==> config.mk <==
export PLATFORM = asap7
export DESIGN_NAME = mips_decode_buffer
export DESIGN_NICKNAME = d
export VERILOG_FILES = /design/src/rtl/mips_decode_buffer_pkg.sv /design/src/rtl/mips_define.sv /design/src/rtl/mips_decode_core.sv /design/src/rtl/mips_decode_buffer.sv
export SDC_FILE = /design/constraint.sdc
export NUM_CORES = 1
export LEC_CHECK = 0
export BUFFER_PORTS_ARGS = -buffer_cell BUFx3_ASAP7_75t_R
export CORE_ASPECT_RATIO = 2
export CORE_MARGIN = 1.2
export CORE_UTILIZATION = 35
export CORNER = WC
export CTS_BUF_LIST = BUFx16f_ASAP7_75t_R
export CTS_CLUSTER_DIAMETER = 25
export DETAILED_ROUTE_END_ITERATION = 10
export GPL_ROUTABILITY_DRIVEN = 1
export SYNTH_ARGS = -nofsm -noshare
export SYNTH_HDL_FRONTEND = slang
export SYNTH_HIERARCHICAL = 1
export SYNTH_MINIMUM_KEEP_SIZE = 0
export SYNTH_SLANG_ARGS = --single-unit
==> constraint.sdc <==
# times in ps, capacitances in fF
create_clock -name clock -period 740 [get_ports clock]
set_input_delay 74 -clock clock [delete_from_list [all_inputs] [get_ports clock]]
set_output_delay 74 -clock clock [all_outputs]
set_load 5 [all_outputs]
==> src/rtl/mips_decode_buffer_pkg.sv <==
// mips_decode_buffer_pkg: control-bundle types, ALU/operand encodings and
// buffer state enum shared by the decode buffer and its decoder.
package mips_decode_buffer_pkg;

    localparam int unsigned INST_W = 32;

    // alu_op encodings
    localparam logic [2:0] ALU_ADD   = 3'd0;
    localparam logic [2:0] ALU_SUB   = 3'd1;
    localparam logic [2:0] ALU_AND   = 3'd2;
    localparam logic [2:0] ALU_OR    = 3'd3;
    localparam logic [2:0] ALU_XOR   = 3'd4;
    localparam logic [2:0] ALU_NOR   = 3'd5;
    localparam logic [2:0] ALU_SLT   = 3'd6;
    localparam logic [2:0] ALU_SHIFT = 3'd7;

    // alu_src2 encodings: rt register, sign/zero-extended imm, imm << 16
    localparam logic [1:0] SRC2_RT   = 2'd0;
    localparam logic [1:0] SRC2_SEXT = 2'd1;
    localparam logic [1:0] SRC2_ZEXT = 2'd2;
    localparam logic [1:0] SRC2_LUI  = 2'd3;

    // rd_src: destination from rd field (R-type) or rt field (I-type)
    localparam logic RD_FROM_RD = 1'b0;
    localparam logic RD_FROM_RT = 1'b1;

    typedef enum logic [1:0] {CT_NONE, CT_BRANCH, CT_JUMP, CT_JUMP_REG} control_type_t;
    typedef enum logic [2:0] {ST_NONE, ST_BYTE, ST_HALF, ST_WORD, ST_DWORD} mem_store_type_t;
    typedef enum logic [2:0] {LD_NONE, LD_BYTE, LD_HALF, LD_WORD, LD_DWORD} mem_load_type_t;
    typedef enum logic [1:0] {SLT_NONE, SLT_SIGNED, SLT_UNSIGNED} slt_type_t;
    typedef enum logic [1:0] {SH_NONE, SH_LL, SH_RL, SH_RA} shift_type_t;

    // [1]: truncate result to 32 bits and sign-extend; [0]: shift the low 32 bits of the source
    typedef logic [1:0] alu_cut_t;

    typedef struct packed {
        logic [2:0]      alu_op;
        logic            writeenable;
        logic            rd_src;
        logic [1:0]      alu_src2;
        control_type_t   control_type;
        mem_store_type_t mem_store_type;
        mem_load_type_t  mem_load_type;
        slt_type_t       slt_type;
        alu_cut_t        cut_alu_out32;
        shift_type_t     shift_type;
        logic            shift_var;
        logic            shift_plus32;
        logic            is_mfc0;
        logic            is_mtc0;
        logic            is_eret;
        logic            is_beq;
        logic            is_bne;
        logic            is_bc;
        logic            signed_byte;   // sign-extend sub-word (byte/half) load
        logic            signed_word;   // sign-extend 32-bit word load
        logic            ignore_overflow;
    } decode_ctrl_t;

    typedef enum logic {RUN, HALT} dbuf_state_t;

    // Shift direction from the low two funct bits shared by all shift encodings
    function automatic shift_type_t shift_of(input logic [1:0] f);
        case (f)
            2'b00:   return SH_LL;
            2'b10:   return SH_RL;
            2'b11:   return SH_RA;
            default: return SH_NONE;
        endcase
    endfunction

endpackage

==> src/rtl/mips_define.sv <==
// mips_define: MIPS opcode, funct and COP0 field encodings used by the decoder.
package mips_define;

    // Primary opcodes (inst[31:26])
    localparam logic [5:0] OP_SPECIAL = 6'h00;
    localparam logic [5:0] OP_REGIMM  = 6'h01;
    localparam logic [5:0] OP_J       = 6'h02;
    localparam logic [5:0] OP_JAL     = 6'h03;
    localparam logic [5:0] OP_BEQ     = 6'h04;
    localparam logic [5:0] OP_BNE     = 6'h05;
    localparam logic [5:0] OP_ADDI    = 6'h08;
    localparam logic [5:0] OP_ADDIU   = 6'h09;
    localparam logic [5:0] OP_SLTI    = 6'h0A;
    localparam logic [5:0] OP_SLTIU   = 6'h0B;
    localparam logic [5:0] OP_ANDI    = 6'h0C;
    localparam logic [5:0] OP_ORI     = 6'h0D;
    localparam logic [5:0] OP_XORI    = 6'h0E;
    localparam logic [5:0] OP_LUI     = 6'h0F;
    localparam logic [5:0] OP_COP0    = 6'h10;
    localparam logic [5:0] OP_DADDI   = 6'h18;
    localparam logic [5:0] OP_DADDIU  = 6'h19;
    localparam logic [5:0] OP_LB      = 6'h20;
    localparam logic [5:0] OP_LH      = 6'h21;
    localparam logic [5:0] OP_LW      = 6'h23;
    localparam logic [5:0] OP_LBU     = 6'h24;
    localparam logic [5:0] OP_LHU     = 6'h25;
    localparam logic [5:0] OP_LWU     = 6'h27;
    localparam logic [5:0] OP_SB      = 6'h28;
    localparam logic [5:0] OP_SH      = 6'h29;
    localparam logic [5:0] OP_SW      = 6'h2B;
    localparam logic [5:0] OP_LD      = 6'h37;
    localparam logic [5:0] OP_SD      = 6'h3F;

    // SPECIAL funct codes (inst[5:0])
    localparam logic [5:0] FN_SLL    = 6'h00;
    localparam logic [5:0] FN_SRL    = 6'h02;
    localparam logic [5:0] FN_SRA    = 6'h03;
    localparam logic [5:0] FN_SLLV   = 6'h04;
    localparam logic [5:0] FN_SRLV   = 6'h06;
    localparam logic [5:0] FN_SRAV   = 6'h07;
    localparam logic [5:0] FN_JR     = 6'h08;
    localparam logic [5:0] FN_JALR   = 6'h09;
    localparam logic [5:0] FN_ADD    = 6'h20;
    localparam logic [5:0] FN_ADDU   = 6'h21;
    localparam logic [5:0] FN_SUB    = 6'h22;
    localparam logic [5:0] FN_SUBU   = 6'h23;
    localparam logic [5:0] FN_AND    = 6'h24;
    localparam logic [5:0] FN_OR     = 6'h25;
    localparam logic [5:0] FN_XOR    = 6'h26;
    localparam logic [5:0] FN_NOR    = 6'h27;
    localparam logic [5:0] FN_SLT    = 6'h2A;
    localparam logic [5:0] FN_SLTU   = 6'h2B;
    localparam logic [5:0] FN_DADD   = 6'h2C;
    localparam logic [5:0] FN_DADDU  = 6'h2D;
    localparam logic [5:0] FN_DSUB   = 6'h2E;
    localparam logic [5:0] FN_DSLL   = 6'h38;
    localparam logic [5:0] FN_DSRL   = 6'h3A;
    localparam logic [5:0] FN_DSLL32 = 6'h3C;
    localparam logic [5:0] FN_DSRL32 = 6'h3E;

    // REGIMM rt codes and COP0 rs / funct codes
    localparam logic [4:0] RT_BLTZ = 5'h00;
    localparam logic [4:0] RT_BGEZ = 5'h01;
    localparam logic [4:0] RS_MF   = 5'h00;
    localparam logic [4:0] RS_MT   = 5'h04;
    localparam logic [5:0] FN_ERET = 6'h18;

endpackage

==> src/rtl/mips_decode_core.sv <==
// mips_decode_core: combinational MIPS decoder, inst -> {decode_ctrl_t, except}.
// Ports: inst (32-bit raw word), ctrl (control bundle, zero when except), except
// (unrecognised encoding, or 64-bit op when XLEN=32).
module mips_decode_core
    import mips_define::*;
    import mips_decode_buffer_pkg::*;
#(
    parameter int unsigned XLEN = 64
) (
    input  logic [31:0]  inst,
    output decode_ctrl_t ctrl,
    output logic         except
);

    localparam logic     IS64      = (XLEN == 64);
    localparam alu_cut_t CUT_ARITH = IS64 ? 2'b10 : 2'b00;
    localparam alu_cut_t CUT_SHIFT = IS64 ? 2'b11 : 2'b00;

    logic [5:0] opcode;
    logic [5:0] funct;
    logic [4:0] rs;
    logic [4:0] rt;

    assign opcode = inst[31:26];
    assign rs     = inst[25:21];
    assign rt     = inst[20:16];
    assign funct  = inst[5:0];

    decode_ctrl_t c;
    logic         illegal;
    logic         dop;

    // Field decode; dop marks 64-bit-only operations
    always_comb begin
        c       = '0;
        illegal = 1'b0;
        dop     = 1'b0;
        case (opcode)
            OP_SPECIAL: begin
                c.writeenable = 1'b1;
                c.rd_src      = RD_FROM_RD;
                case (funct)
                    FN_SLL, FN_SRL, FN_SRA, FN_SLLV, FN_SRLV, FN_SRAV: begin
                        c.alu_op        = ALU_SHIFT;
                        c.shift_type    = shift_of(funct[1:0]);
                        c.shift_var     = funct[2];
                        c.cut_alu_out32 = CUT_SHIFT;
                    end
                    FN_DSLL, FN_DSRL, FN_DSLL32, FN_DSRL32: begin
                        dop            = 1'b1;
                        c.alu_op       = ALU_SHIFT;
                        c.shift_type   = shift_of(funct[1:0]);
                        c.shift_plus32 = funct[2];
                    end
                    FN_JR: begin
                        c.writeenable  = 1'b0;
                        c.control_type = CT_JUMP_REG;
                    end
                    FN_JALR: c.control_type = CT_JUMP_REG;
                    FN_ADD, FN_ADDU: begin
                        c.alu_op          = ALU_ADD;
                        c.cut_alu_out32   = CUT_ARITH;
                        c.ignore_overflow = funct[0];
                    end
                    FN_SUB, FN_SUBU: begin
                        c.alu_op          = ALU_SUB;
                        c.cut_alu_out32   = CUT_ARITH;
                        c.ignore_overflow = funct[0];
                    end
                    FN_DADD, FN_DADDU: begin
                        dop               = 1'b1;
                        c.alu_op          = ALU_ADD;
                        c.ignore_overflow = funct[0];
                    end
                    FN_DSUB: begin
                        dop      = 1'b1;
                        c.alu_op = ALU_SUB;
                    end
                    FN_AND:  c.alu_op = ALU_AND;
                    FN_OR:   c.alu_op = ALU_OR;
                    FN_XOR:  c.alu_op = ALU_XOR;
                    FN_NOR:  c.alu_op = ALU_NOR;
                    FN_SLT: begin
                        c.alu_op   = ALU_SLT;
                        c.slt_type = SLT_SIGNED;
                    end
                    FN_SLTU: begin
                        c.alu_op   = ALU_SLT;
                        c.slt_type = SLT_UNSIGNED;
                    end
                    default: illegal = 1'b1;
                endcase
                // all-zero word is the canonical NOP: legal, no writeback
                if (inst == 32'h0) c.writeenable = 1'b0;
            end
            OP_REGIMM: begin
                if (rt == RT_BLTZ || rt == RT_BGEZ) begin
                    c.control_type = CT_BRANCH;
                    c.is_bc        = 1'b1;
                end else begin
                    illegal = 1'b1;
                end
            end
            OP_J:   c.control_type = CT_JUMP;
            OP_JAL: begin
                c.control_type = CT_JUMP;
                c.writeenable  = 1'b1;
            end
            OP_BEQ, OP_BNE: begin
                c.control_type = CT_BRANCH;
                c.alu_op       = ALU_SUB;
                c.is_beq       = ~opcode[0];
                c.is_bne       = opcode[0];
            end
            OP_ADDI, OP_ADDIU, OP_DADDI, OP_DADDIU: begin
                dop               = opcode[4];
                c.writeenable     = 1'b1;
                c.rd_src          = RD_FROM_RT;
                c.alu_src2        = SRC2_SEXT;
                c.alu_op          = ALU_ADD;
                c.cut_alu_out32   = opcode[4] ? 2'b00 : CUT_ARITH;
                c.ignore_overflow = opcode[0];
            end
            OP_SLTI, OP_SLTIU: begin
                c.writeenable = 1'b1;
                c.rd_src      = RD_FROM_RT;
                c.alu_src2    = SRC2_SEXT;
                c.alu_op      = ALU_SLT;
                c.slt_type    = opcode[0] ? SLT_UNSIGNED : SLT_SIGNED;
            end
            OP_ANDI, OP_ORI, OP_XORI: begin
                c.writeenable = 1'b1;
                c.rd_src      = RD_FROM_RT;
                c.alu_src2    = SRC2_ZEXT;
                c.alu_op      = (opcode == OP_ANDI) ? ALU_AND :
                                (opcode == OP_ORI)  ? ALU_OR  : ALU_XOR;
            end
            OP_LUI: begin
                c.writeenable = 1'b1;
                c.rd_src      = RD_FROM_RT;
                c.alu_src2    = SRC2_LUI;
                c.alu_op      = ALU_ADD;
            end
            OP_COP0: begin
                if (rs == RS_MF) begin
                    c.is_mfc0     = 1'b1;
                    c.writeenable = 1'b1;
                    c.rd_src      = RD_FROM_RT;
                end else if (rs == RS_MT) begin
                    c.is_mtc0 = 1'b1;
                end else if (rs[4] && funct == FN_ERET) begin
                    c.is_eret = 1'b1;
                end else begin
                    illegal = 1'b1;
                end
            end
            OP_LB, OP_LH, OP_LW, OP_LBU, OP_LHU, OP_LWU, OP_LD: begin
                dop               = (opcode == OP_LWU) || (opcode == OP_LD);
                c.writeenable     = 1'b1;
                c.rd_src          = RD_FROM_RT;
                c.alu_src2        = SRC2_SEXT;
                c.alu_op          = ALU_ADD;
                c.ignore_overflow = 1'b1;
                c.mem_load_type   = (opcode == OP_LB || opcode == OP_LBU) ? LD_BYTE :
                                    (opcode == OP_LH || opcode == OP_LHU) ? LD_HALF :
                                    (opcode == OP_LD)                     ? LD_DWORD : LD_WORD;
                c.signed_byte     = (opcode == OP_LB) || (opcode == OP_LH);
                c.signed_word     = (opcode == OP_LW);
            end
            OP_SB, OP_SH, OP_SW, OP_SD: begin
                dop               = (opcode == OP_SD);
                c.alu_src2        = SRC2_SEXT;
                c.alu_op          = ALU_ADD;
                c.ignore_overflow = 1'b1;
                c.mem_store_type  = (opcode == OP_SB) ? ST_BYTE :
                                    (opcode == OP_SH) ? ST_HALF :
                                    (opcode == OP_SD) ? ST_DWORD : ST_WORD;
            end
            default: illegal = 1'b1;
        endcase
    end

    // Excepting instructions carry no enables downstream
    always_comb begin
        except = illegal || (dop && !IS64);
        ctrl   = except ? decode_ctrl_t'('0) : c;
    end

endmodule

==> src/rtl/mips_decode_buffer.sv <==
// mips_decode_buffer: decode-stage FIFO between fetch and ID/EX. Queues
// {inst, pc}, decodes the head entry and offers it over valid/ready. Popping an
// excepting instruction or ERET halts the stage until flush.
// Ports: clock, reset (sync, active-high); in_valid/in_ready/in_inst/in_pc
// (fetch side); flush; out_valid/out_ready/out_inst/out_pc/out_ctrl/out_except
// (head, combinational); count; stat_decoded/stat_except.
// Optional: define MIPS_DECODE_STATS_EN to build the pop/exception counters;
// otherwise both stat ports read 0.
module mips_decode_buffer
    import mips_decode_buffer_pkg::*;
#(
    parameter int unsigned DEPTH = 4,
    parameter int unsigned XLEN  = 64
) (
    input  logic                       clock,
    input  logic                       reset,
    input  logic                       in_valid,
    output logic                       in_ready,
    input  logic [31:0]                in_inst,
    input  logic [XLEN-1:0]            in_pc,
    input  logic                       flush,
    output logic                       out_valid,
    input  logic                       out_ready,
    output logic [31:0]                out_inst,
    output logic [XLEN-1:0]            out_pc,
    output decode_ctrl_t               out_ctrl,
    output logic                       out_except,
    output logic [$clog2(DEPTH+1)-1:0] count,
    output logic [31:0]                stat_decoded,
    output logic [31:0]                stat_except
);

    localparam int unsigned PTR_W = $clog2(DEPTH);
    localparam int unsigned CNT_W = $clog2(DEPTH + 1);

    if (XLEN != 32 && XLEN != 64) begin : g_bad_xlen
        $error("mips_decode_buffer: XLEN must be 32 or 64");
    end
    if (DEPTH < 2 || (DEPTH & (DEPTH - 1)) != 0) begin : g_bad_depth
        $error("mips_decode_buffer: DEPTH must be a power of two >= 2");
    end

    logic [31:0]      inst_mem [DEPTH];
    logic [XLEN-1:0]  pc_mem   [DEPTH];
    logic [PTR_W-1:0] rd_ptr_q;
    logic [PTR_W-1:0] wr_ptr_q;
    logic [CNT_W-1:0] count_q;
    dbuf_state_t      state_q;
    dbuf_state_t      state_d;
    logic             enter_halt;
    logic             push;
    logic             pop;
    decode_ctrl_t     head_ctrl;
    logic             head_except;

    // Handshakes; in_ready deliberately ignores out_ready
    assign in_ready  = (state_q == RUN) && (count_q != CNT_W'(DEPTH));
    assign out_valid = (state_q == RUN) && (count_q != '0);
    assign push      = in_valid && in_ready;
    assign pop       = out_valid && out_ready;
    assign count     = count_q;

    // Head entry and its decode
    assign out_inst = inst_mem[rd_ptr_q];
    assign out_pc   = pc_mem[rd_ptr_q];

    mips_decode_core #(.XLEN(XLEN)) u_decode (
        .inst   (out_inst),
        .ctrl   (head_ctrl),
        .except (head_except)
    );

    assign out_ctrl   = out_valid ? head_ctrl : decode_ctrl_t'('0);
    assign out_except = out_valid && head_except;

    // State register
    always_ff @(posedge clock) begin
        if (reset) state_q <= RUN;
        else       state_q <= state_d;
    end

    // Next state: except/ERET pop halts; flush always returns to RUN
    always_comb begin
        state_d    = state_q;
        enter_halt = 1'b0;
        case (state_q)
            RUN: begin
                if (pop && (head_except || head_ctrl.is_eret)) begin
                    state_d    = HALT;
                    enter_halt = 1'b1;
                end
            end
            HALT: state_d = HALT;
        endcase
        if (flush) begin
            state_d    = RUN;
            enter_halt = 1'b0;
        end
    end

    // Pointers and occupancy; flush and halt entry discard everything queued
    always_ff @(posedge clock) begin
        if (reset || flush || enter_halt) begin
            rd_ptr_q <= '0;
            wr_ptr_q <= '0;
            count_q  <= '0;
        end else begin
            if (push) wr_ptr_q <= wr_ptr_q + PTR_W'(1);
            if (pop)  rd_ptr_q <= rd_ptr_q + PTR_W'(1);
            count_q <= count_q + CNT_W'(push) - CNT_W'(pop);
        end
    end

    // Entry storage
    always_ff @(posedge clock) begin
        if (push) begin
            inst_mem[wr_ptr_q] <= in_inst;
            pc_mem[wr_ptr_q]   <= in_pc;
        end
    end

`ifdef MIPS_DECODE_STATS_EN
    logic [31:0] stat_decoded_q;
    logic [31:0] stat_except_q;

    // Handed-downstream counters; a flushed pop does not count
    always_ff @(posedge clock) begin
        if (reset) begin
            stat_decoded_q <= '0;
            stat_except_q  <= '0;
        end else if (pop && !flush) begin
            stat_decoded_q <= stat_decoded_q + 32'd1;
            if (out_except) stat_except_q <= stat_except_q + 32'd1;
        end
    end

    assign stat_decoded = stat_decoded_q;
    assign stat_except  = stat_except_q;
`else
    assign stat_decoded = '0;
    assign stat_except  = '0;
`endif

endmodule

==> impl_metrics.toml, run 1 <==
[outcome]
status = "complete, but fails checks"
violations = "negative setup slack"

[placed_design]
io_buffer_count = 234
dpl.cell_count = 2776
place.gp.congestion = 0.576
dpl.hpwl_mm = 4.92

[detailed_routing]
first_pass_iters = 4
drt-total-wl_mm = 7.40
vias = 21500
wl_per_cell_um = 2.51
postRouteAntennaNets = 0
wl_m4_um = 635
drt-m2-wl_mm = 2.70
drc_errors = 0
drt_iter0_drc = 443
dr_wl_m3_mm = 3.85
via_per_inst = 7.26

[power]
seqPwrFrac = 0.457
finalPower_w = 0.00161
vdd_ir_drop_max_mv = 1.87
power_frac_clock = 0.210
pwr-share-comb = 0.333
powerDensity_nw_per_um2 = 4900
p_int_w = 0.00112
netSwitchingPower_w = 0.000491
switching_share = 0.304
leakage_nw = 4150

[timing]
max_slew_margin = 0.182
drv_slew = 0
clock.fmax_mhz = 1170
finalCritPeriodShare = 1.15
layout_min_cycle_time_ps = 854
tightest_slew_ps = 262
tns_ps = -1605
fin_ws_ps = -114
hold_violations = 0
rsz0062_at_grt = "true"
final-setup-viol-count = 40
finClkSkew_ps = 12.2

[grt]
gr-total-overflow = 0
grt_max_degree = 73
grt_pass1_wl_mm = 11.0
grt_usage = 0.0872
grt_pass1_vias = 20100

[synthesis]
synth_cell_type_count = 38
ys_warn_count = 33
synthTopCellsByArea = "DFFHQNx1 40%, AO21x1 11%, OA21x2 7.3%"
synth_top_area_cell = "DFFHQNx1"
synth_area_per_cell_um2 = 0.122
synth_seq_cells = 394
netlist_area_um2 = 286
syn_inst = 2337
synth_top_area_frac = 0.402
ys_seq_area_frac = 0.402

[floorplanning]
fp.coreArea_um2 = 810
die_y_um = 42.8
ios = 299
rows = 149
die_x_um = 22.6
die-area_um2 = 967
start_util = 0.353

[worst_hold_path]
hold_path.class = "primary input to flip-flop"

[clock_network]
cts_buffers = 21
tritoncts = "done"
cts-root-buf = "BUFx16f"
clock_latency_ps = 107
clock_sinks = 394
clk_path_buf_depth = 3
clk_pin_slew_ps = 25
h-tree-depth = 1

[critical_path]
crit_path_max_incr_delay_ps = 126
path_buf_inv = 3
worstSetupEndpointType = "output pin"
cp.required_ps = 666
path_cells = "BUFx6f -> BUFx12f -> OA211x2 -> AO21x2 -> OR5x1 -> OR3x1 -> OA211x2 -> OR4x1 -> OA211x2 -> AND3x4 -> BUFx6f"
crit_path_start_kind = "flip-flop"
path_class = "flip-flop to output pin"
crit_top_cell = "OA211x2"
cp_top_family = "simple AND/OR/NAND/NOR gates"
cp.arrival_ps = 780
cp_max_fo = 23
reg2reg_slack_ps = -25
slowest_stage = "DFFHQNx3"

[finish]
fill_cells = 3935
fin_cells = 2953
antenna_cells = 0
syn_to_final_growth_pct = 15.3
layout.nets = 2744
final_util = 0.406
drive_gt1_frac = 0.357

[run]
drv_cap = 0
## worst min-delay path, delay by kind of cell
family | cells | cell delay [ps]
buf+inv | 1 | 22
compound gates | 2 | 48
## kinds of logic after synthesis
kind of cell,Yosys count,share of synthesized area
buffers and inverters,488,0.112
AO/OA/AOI/OAI,821,0.288
other,1,0.000153
flip-flops,394,0.402
AND/OR/NAND/NOR,628,0.195
XOR/XNOR,4,0.00225
adder cells (fa/ha/maj),1,0.000714
## synth_stat cells (all sizes together)
master and instances:
INV 221, AO32 7, NOR2 107, OR5 3, OA21 204, AOI21 95
NAND3 1, XNOR2 3, OAI21 4, OA211 108, NAND2 202, OR3 103
OR2 7, TIELO 1, BUF 267, FA 1, AOI22 1, AOI211 1
AND2 25, DFFHQN 394, XOR2 1, AO21 394, AND4 8, AND3 160
AOI221 1, AO211 1, AO221 5, OR4 9, AND5 3
## layout by cell type (no fill, tap or decap), types with 47 or more instances in the layout
cell type	instances
BUFx2	173
AO21x2	47
OA21x2	204
AOI21x1	95
OA211x2	108
NAND2x1	199
INVx1	210
TIELOx1	64
OR3x1	103
BUFx3	252
NOR2x1	103
AO21x1	347
AND3x1	156
DFFHQNx1	390
## flip-flops by register name, summed over array words and instances, names as in the netlist, named ones only
| signal | flops |
|---|---|
| inst_mem | 128 |
| wr_ptr_q | 2 |
| state_q | 1 |
| rd_ptr_q | 2 |
| pc_mem | 256 |
| count | 3 |
## power by group through the flow
stage / Combinational, W / Clock [W] / Sequential, W
after global placement: 0.000508 / 0 / 0.000753
after global routing: 0.000562 / 0.000359 / 0.000743
after floorplan: 0.000422 / 0 / 0.000747
after CTS: 0.000524 / 0.000345 / 0.000738
final: 0.000537 / 0.000339 / 0.000737
after detailed placement: 0.000513 / 0 / 0.000755
## path summary, 6_finish.rpt
kind,startpoint,to,cells after the start
worst max register to register,flip-flop,rd_ptr_q[0]$_SDFFE_PP0P_,16
worst min-delay path,out_ready,count[0]$_SDFF_PP0_,3
worst min register to register,pc_mem[2][12]$_DFFE_PP_,pc_mem[2][12]$_DFFE_PP_,2
worst max-delay path,flip-flop,out_ctrl[28],11
## stage by stage
stage / hold WS (ps) / worst slack (ps) / area, um^2
2_1_floorplan: 86.7 / 0.990 / 290
3_3_place_gp: 96.4 / -1.06 / 306
3_5_place_dp: 96.5 / -0.968 / 306
4_1_cts: 7.36 / -123 / 322
5_1_grt: 11.2 / -134 / 329
6_report: 19.3 / -114 / 329
## timing repair
item / in CTS / in global routing
hold buffers: 96 / 0
setup endpoints to repair: 49 / 51
hold endpoints to repair: 180 / 0
pin swaps: 0 / 24
setup buffers: 1 / 40
gates cloned: 0 / 4
resized for setup: 21 / 91
## per-layer routing
metal  up-vias  global-route usage
M6           0                   0
M4         139              0.0179
M2       11700               0.187
M1        8351                   -
M3        1237               0.194
M7           -                   0
M5           2              0.0208
## cell type report
class | count | area [um^2] | area share
sequential | 394 | 115 | 0.349
tap | 298 | 8.69 | 0.0264
clock inverter | 15 | 1.44 | 0.00438
timing repair buffer | 486 | 44.9 | 0.136
inverter | 221 | 10.0 | 0.0304
multi-input combinational | 1454 | 140 | 0.424
tie | 64 | 2.80 | 0.00850
clock buffer | 21 | 6.74 | 0.0205
Note: power is estimated with default switching activity, not from simulation.
==> inputs of run 2 (changes only) <==
ABC_AREA = 1   (was unset)
PLACE_DENSITY = 0.64   (was unset)
==> run 2 against run 1 <==
  * The run still ends with negative setup slack unresolved
  * Via count is 8.8% lower
  * Final area down 2.5%
  * Die area shrank 2.6%
  * Flip-flop and latch count unchanged
  * Synthesized area decreased by 2.8%
  * Critical path depth up 4
==> impl_metrics.toml, run 2 <==
[outcome]
status = "complete, but fails checks"
violations = "negative setup slack"

[detailed_routing]
vias = 19600
first_pass_iters = 3
drt_iter0_drc = 267
wl_m4_um = 534
postRouteAntennaNets = 0
drc_errors = 0
drt-m2-wl_mm = 2.40
wl_per_cell_um = 2.32
via_per_inst = 6.96
dr_wl_m3_mm = 3.44
drt-total-wl_mm = 6.54

[clock_network]
cts-root-buf = "BUFx16f"
clock_sinks = 394
tritoncts = "done"
clk_pin_slew_ps = 26
cts_buffers = 21
h-tree-depth = 1
clk_path_buf_depth = 3
clock_latency_ps = 105

[critical_path]
path_class = "flip-flop to output pin"
cp.required_ps = 666
worstSetupEndpointType = "output pin"
crit_path_max_incr_delay_ps = 143
cp_max_fo = 8
slowest_stage = "DFFHQNx3"
path_cells = "BUFx6f -> AO21x1 -> AO21x1 -> NAND2x2 -> INVx2 -> NOR2x2 -> NAND3x1 -> NAND2x1 -> NOR2x1 -> NAND3x1 -> OAI21x1 -> BUFx6f -> NOR3x1 -> AND3x1 -> BUFx3"
path_buf_inv = 4
crit_path_start_kind = "flip-flop"
cp.arrival_ps = 744
r2r-end = "rd_ptr_q[1]$_SDFFE_PP0P_"
reg2reg_slack_ps = 21
cp_top_family = "simple AND/OR/NAND/NOR gates"
r2r_cells = 17

[grt]
grt_pass1_wl_mm = 10.0
grt_usage = 0.0805
gr-total-overflow = 0
grt_max_degree = 89
grt_pass1_vias = 18700

[placed_design]
io_buffer_count = 234
place_area_um2 = 298
dpl.hpwl_mm = 4.53
place_worst_setup_slack_ps = -28.3
place.gp.congestion = 0.555

[timing]
rsz0062_at_grt = "true"
tns_ps = -960
final-setup-viol-count = 20
finClkSkew_ps = 10.4
max_slew_margin = 0.346
drv_slew = 0
hold_violations = 0
tightest_slew_ps = 209
clock.fmax_mhz = 1220
finalCritPeriodShare = 1.11
fin_ws_ps = -78.1
layout_min_cycle_time_ps = 818

[synthesis]
syn_inst = 2180
netlist_area_um2 = 278
synth_top_area_frac = 0.414
ys_warn_count = 33
synth-main-ff-cell = "DFFHQNx1"
synth_commonest_cells = "486 x AO21x1, 431 x NAND2x1, 394 x DFFHQNx1"
synthTopCellsByArea = "DFFHQNx1 41%, AO21x1 15%, NAND2x1 14%"
synthArstFlopShare = 0
synth_top_area_cell = "DFFHQNx1"
synth_cell_type_count = 35
synth.most_common_cell = "AO21x1"
synth_area_per_cell_um2 = 0.127
ys_seq_area_frac = 0.414
synth_seq_cells = 394

[floorplanning]
die_y_um = 42.2
die-area_um2 = 942
rows = 146
fp.coreArea_um2 = 783
die_x_um = 22.3
ios = 299
start_util = 0.354

[finish]
drive_gt1_frac = 0.353
final_util = 0.410
largest_reg_flops = 256
design_area_um2 = 321
syn_to_final_growth_pct = 15.7
final_common_cell = "AO21x1"
layout.nets = 2609
fill_cells = 3670
final_cell_mix = "486 x AO21x1, 409 x NAND2x1, 391 x DFFHQNx1, 291 x OA21x2, 245 x BUFx3"
antenna_cells = 0
max_flop_register = "pc_mem"

[run]
drv_cap = 0

[power]
vdd_ir_drop_max_mv = 1.98
leakage_nw = 4060
finalPower_w = 0.00161
powerDensity_nw_per_um2 = 5010

[worst_hold_path]
hold_depth = 2
hold_path.class = "primary input to flip-flop"
holdCritStartpoint = "in_inst[23]"
min_to = "inst_mem[3][23]$_DFFE_PP_"
==> run 2: worst max path at each step <==
stage | startpoint | to | depth (start not counted)
after floorplan | flip-flop | flip-flop | 20
after global placement | flip-flop | out_ctrl[28] | 14
after detailed placement | flip-flop | out_ctrl[28] | 14
after CTS | flip-flop | out_ctrl[28] | 17
after global routing | flip-flop | out_ctrl[9] | 15
final | flip-flop | out_ctrl[9] | 15
==> run 2: cells by family after synthesis <==
kind of cell,Yosys count,synth area share
DFF,394,0.414
AOI/OAI and AO/OA,809,0.274
adders and majority gates,1,0.000735
buffers and inverters,283,0.0833
xor gates and xnor gates,3,0.00173
other,1,0.000158
and+or+nand+nor,689,0.226
==> run 2: per-stage QoR <==
step,hold slack [ps],instances
finish,7.99,2813
global route,1.26,2813
CTS,0.470,2793
global placement,96.5,2635
floorplan,86.7,2243
detailed placement,96.6,2635
==> run 2: routing by layer <==
layer,GRT usage,vias to the layer above,part of all wire
M4,0.0200,126,0.082
M2,0.170,10700,0.37
M1,-,7760,-
M7,0,-,0
M3,0.181,1022,0.53
M6,0,0,0
M5,0.0162,0,0.025
==> run 2: power breakdown <==
| group | switching [W] | internal, W |
|---|---|---|
| clock network | 0.000172 | 0.000159 |
| logic | 0.000238 | 0.000268 |
| registers | 0.0000752 | 0.000692 |
| total | 0.000486 | 0.00112 |
==> run 2: final cells by class <==
type | instances | area, um^2 | share of cell area
sequential | 394 | 115 | 0.358
timing repair inverter | 3 | 0.510 | 0.00159
clock inverter | 16 | 1.34 | 0.00418
tie | 64 | 2.80 | 0.00872
tap | 292 | 8.51 | 0.0265
clock buffer | 21 | 6.74 | 0.0210
timing repair buffer | 465 | 41.8 | 0.130
inverter | 56 | 3.00 | 0.00935
multi-input combinational | 1502 | 142 | 0.441
==> run 2: repair_timing <==
action                     CTS  global route
pin swaps                   23            20
setup buffers               31            16
resized for setup           74            21
cloned                       2             2
hold endpoints to repair   227             0
setup endpoints to repair   49            25
hold buffers                89             0
==> inputs of run 3 (changes only) <==
RECOVER_POWER = 50   (was unset)
==> run 3 against run 2 <==
  * The run ends with max-slew violations, negative setup slack unresolved
  * Final cell count did not move
  * Sequential share of layout area rose by 0.090 points
  * Worst hold slack improved by 0.87 ps
  * Clock skew rose by 0.19 ps
  * First-iteration DRC count fell by 1.1%
  * Core utilization fell by 0.10 points
  * Combinational power barely moved
==> impl_metrics.toml, run 3 (synthesized netlist as in run 2, its figures left out) <==
[outcome]
status = "complete, but fails checks"
violations = "max-slew violations, negative setup slack"

[critical_path]
worstSetupEndpointType = "output pin"
cp.required_ps = 666
cp_max_fo = 8
r2r_cells = 17
path_cells = "BUFx6f -> AO21x1 -> AO21x1 -> NAND2x2 -> INVx2 -> NOR2x2 -> NAND3x1 -> NAND2x1 -> NOR2x1 -> NAND3x1 -> OAI21x1 -> BUFx6f -> NOR3x1 -> AND3x1 -> BUFx3"
cp.arrival_ps = 744
crit_path_max_incr_delay_ps = 143
cp.depth = 15
path_class = "flip-flop to output pin"
reg2reg_slack_ps = 21
r2r-end = "rd_ptr_q[1]$_SDFFE_PP0P_"
cp_top_family = "simple AND/OR/NAND/NOR gates"
crit_path_start_kind = "flip-flop"
slowest_stage = "DFFHQNx3"
path_buf_inv = 4

[timing]
final-setup-viol-count = 20
layout_min_cycle_time_ps = 818
rsz0062_at_grt = "true"
finalCritPeriodShare = 1.11
max_slew_margin = -0.395
tightest_slew_ps = 446
drv_slew = 158
holdWs_ps = 8.86
fin_ws_ps = -77.7
hold_violations = 0
clock.fmax_mhz = 1220
finClkSkew_ps = 10.6

[grt]
grt_usage = 0.0805
gr-total-overflow = 0
grt_max_degree = 89
grt_pass1_vias = 18700
grt_pass1_wl_mm = 10.0

[floorplanning]
start_util = 0.354
die-area_um2 = 942
die_y_um = 42.2
fp.coreArea_um2 = 783
rows = 146
die_x_um = 22.3
ios = 299

[finish]
drive_gt1_frac = 0.352
final_util = 0.409
layout.nets = 2609
max_flop_register = "pc_mem"
final_common_cell = "AO21x1"
antenna_cells = 0
final_cell_mix = "486 x AO21x1, 409 x NAND2x1, 391 x DFFHQNx1, 291 x OA21x2, 242 x BUFx3"
largest_reg_flops = 256
fill_cells = 3673
syn_to_final_growth_pct = 15.4
design_area_um2 = 320

[power]
powerDensity_nw_per_um2 = 5030
power_frac_clock = 0.206
p_int_w = 0.00112
vdd_ir_drop_max_mv = 1.98
pwr-share-comb = 0.316
switching_share = 0.302
netSwitchingPower_w = 0.000486
leakage_nw = 4030
seqPwrFrac = 0.478

[detailed_routing]
drt_iter0_drc = 264
postRouteAntennaNets = 0
drc_errors = 0
vias = 19600
wl_per_cell_um = 2.32
via_per_inst = 6.96
drt-total-wl_mm = 6.53
first_pass_iters = 4

[clock_network]
cts_buffers = 21
h-tree-depth = 1
clock_sinks = 394
cts-root-buf = "BUFx16f"
clk_path_buf_depth = 3
clock_latency_ps = 105
clk_pin_slew_ps = 26
tritoncts = "done"

[placed_design]
io_buffer_count = 234
dpl.hpwl_mm = 4.53
place.gp.congestion = 0.555
place_area_um2 = 298

[worst_hold_path]
min_to = "inst_mem[3][23]$_DFFE_PP_"
hold_path.class = "primary input to flip-flop"
hold_depth = 2
holdCritStartpoint = "in_inst[23]"

[run]
drv_cap = 0
run 3: metal layers:
| metal | routed length (um) | global-route usage | share of wire |
|---|---|---|---|
| M2 | 2400 | 0.170 | 0.37 |
| M4 | 532 | 0.0200 | 0.081 |
| M5 | 162 | 0.0162 | 0.025 |
| M3 | 3430 | 0.181 | 0.53 |
| M7 | 0 | 0 | 0 |
| M6 | 0 | 0 | 0 |
run 3: stage by stage:
stage / cells / power [W] / setup TNS [ps] / setup WS (ps)
floorplan: 2243 / 0.00118 / 0 / 4.51
global placement: 2635 / 0.00126 / -30.9 / -30.9
detailed placement: 2635 / 0.00127 / -28.3 / -28.3
CTS: 2793 / 0.00161 / -866 / -79.6
global route: 2813 / 0.00166 / -1582 / -108
finish: 2813 / 0.00161 / -948 / -77.7
run 3: worst max path at each step:
stage                          from            to  slack [ps]
after floorplan           flip-flop     flip-flop           5
after global placement    flip-flop  out_ctrl[28]         -31
after detailed placement  flip-flop  out_ctrl[28]         -28
after CTS                 flip-flop  out_ctrl[28]         -80
after global routing      flip-flop   out_ctrl[9]        -108
final                     flip-flop   out_ctrl[9]         -78
run 3: power by group through the flow:
stage               registers [W]  clock network, W  logic, W
finish                   0.000769          0.000332  0.000509
detailed placement       0.000785                 0  0.000481
global route             0.000775          0.000352  0.000533
floorplan                0.000776                 0  0.000403
global placement         0.000783                 0  0.000477
CTS                      0.000769          0.000337  0.000504
run 3: area by class of cell:
cell class	count	area [um^2]	area share
multi-input combinational	1502	141	0.441
timing repair inverter	3	0.510	0.00159
tap	292	8.51	0.0266
tie	64	2.80	0.00874
inverter	56	2.99	0.00933
timing repair buffer	465	41.1	0.128
sequential	394	115	0.359
clock inverter	16	1.34	0.00419
clock buffer	21	6.74	0.0210
run 3: worst reg2reg max path, delay by kind of cell, from the launching register on:
| kind | cells | stage delay (ps) |
|---|---|---|
| and+or+nand+nor | 9 | 280 |
| buffers and inverters | 4 | 132 |
| DFF | 1 | 143 |
| AOI/OAI and AO/OA | 4 | 135 |
run 3: timing repair:
action,in CTS,in global routing
pin swaps,23,20
endpoints found under the setup margin,49,25
hold endpoints to repair,227,0
cloned,2,2
setup buffers,31,16
hold buffers,89,0
gates resized for setup,74,21
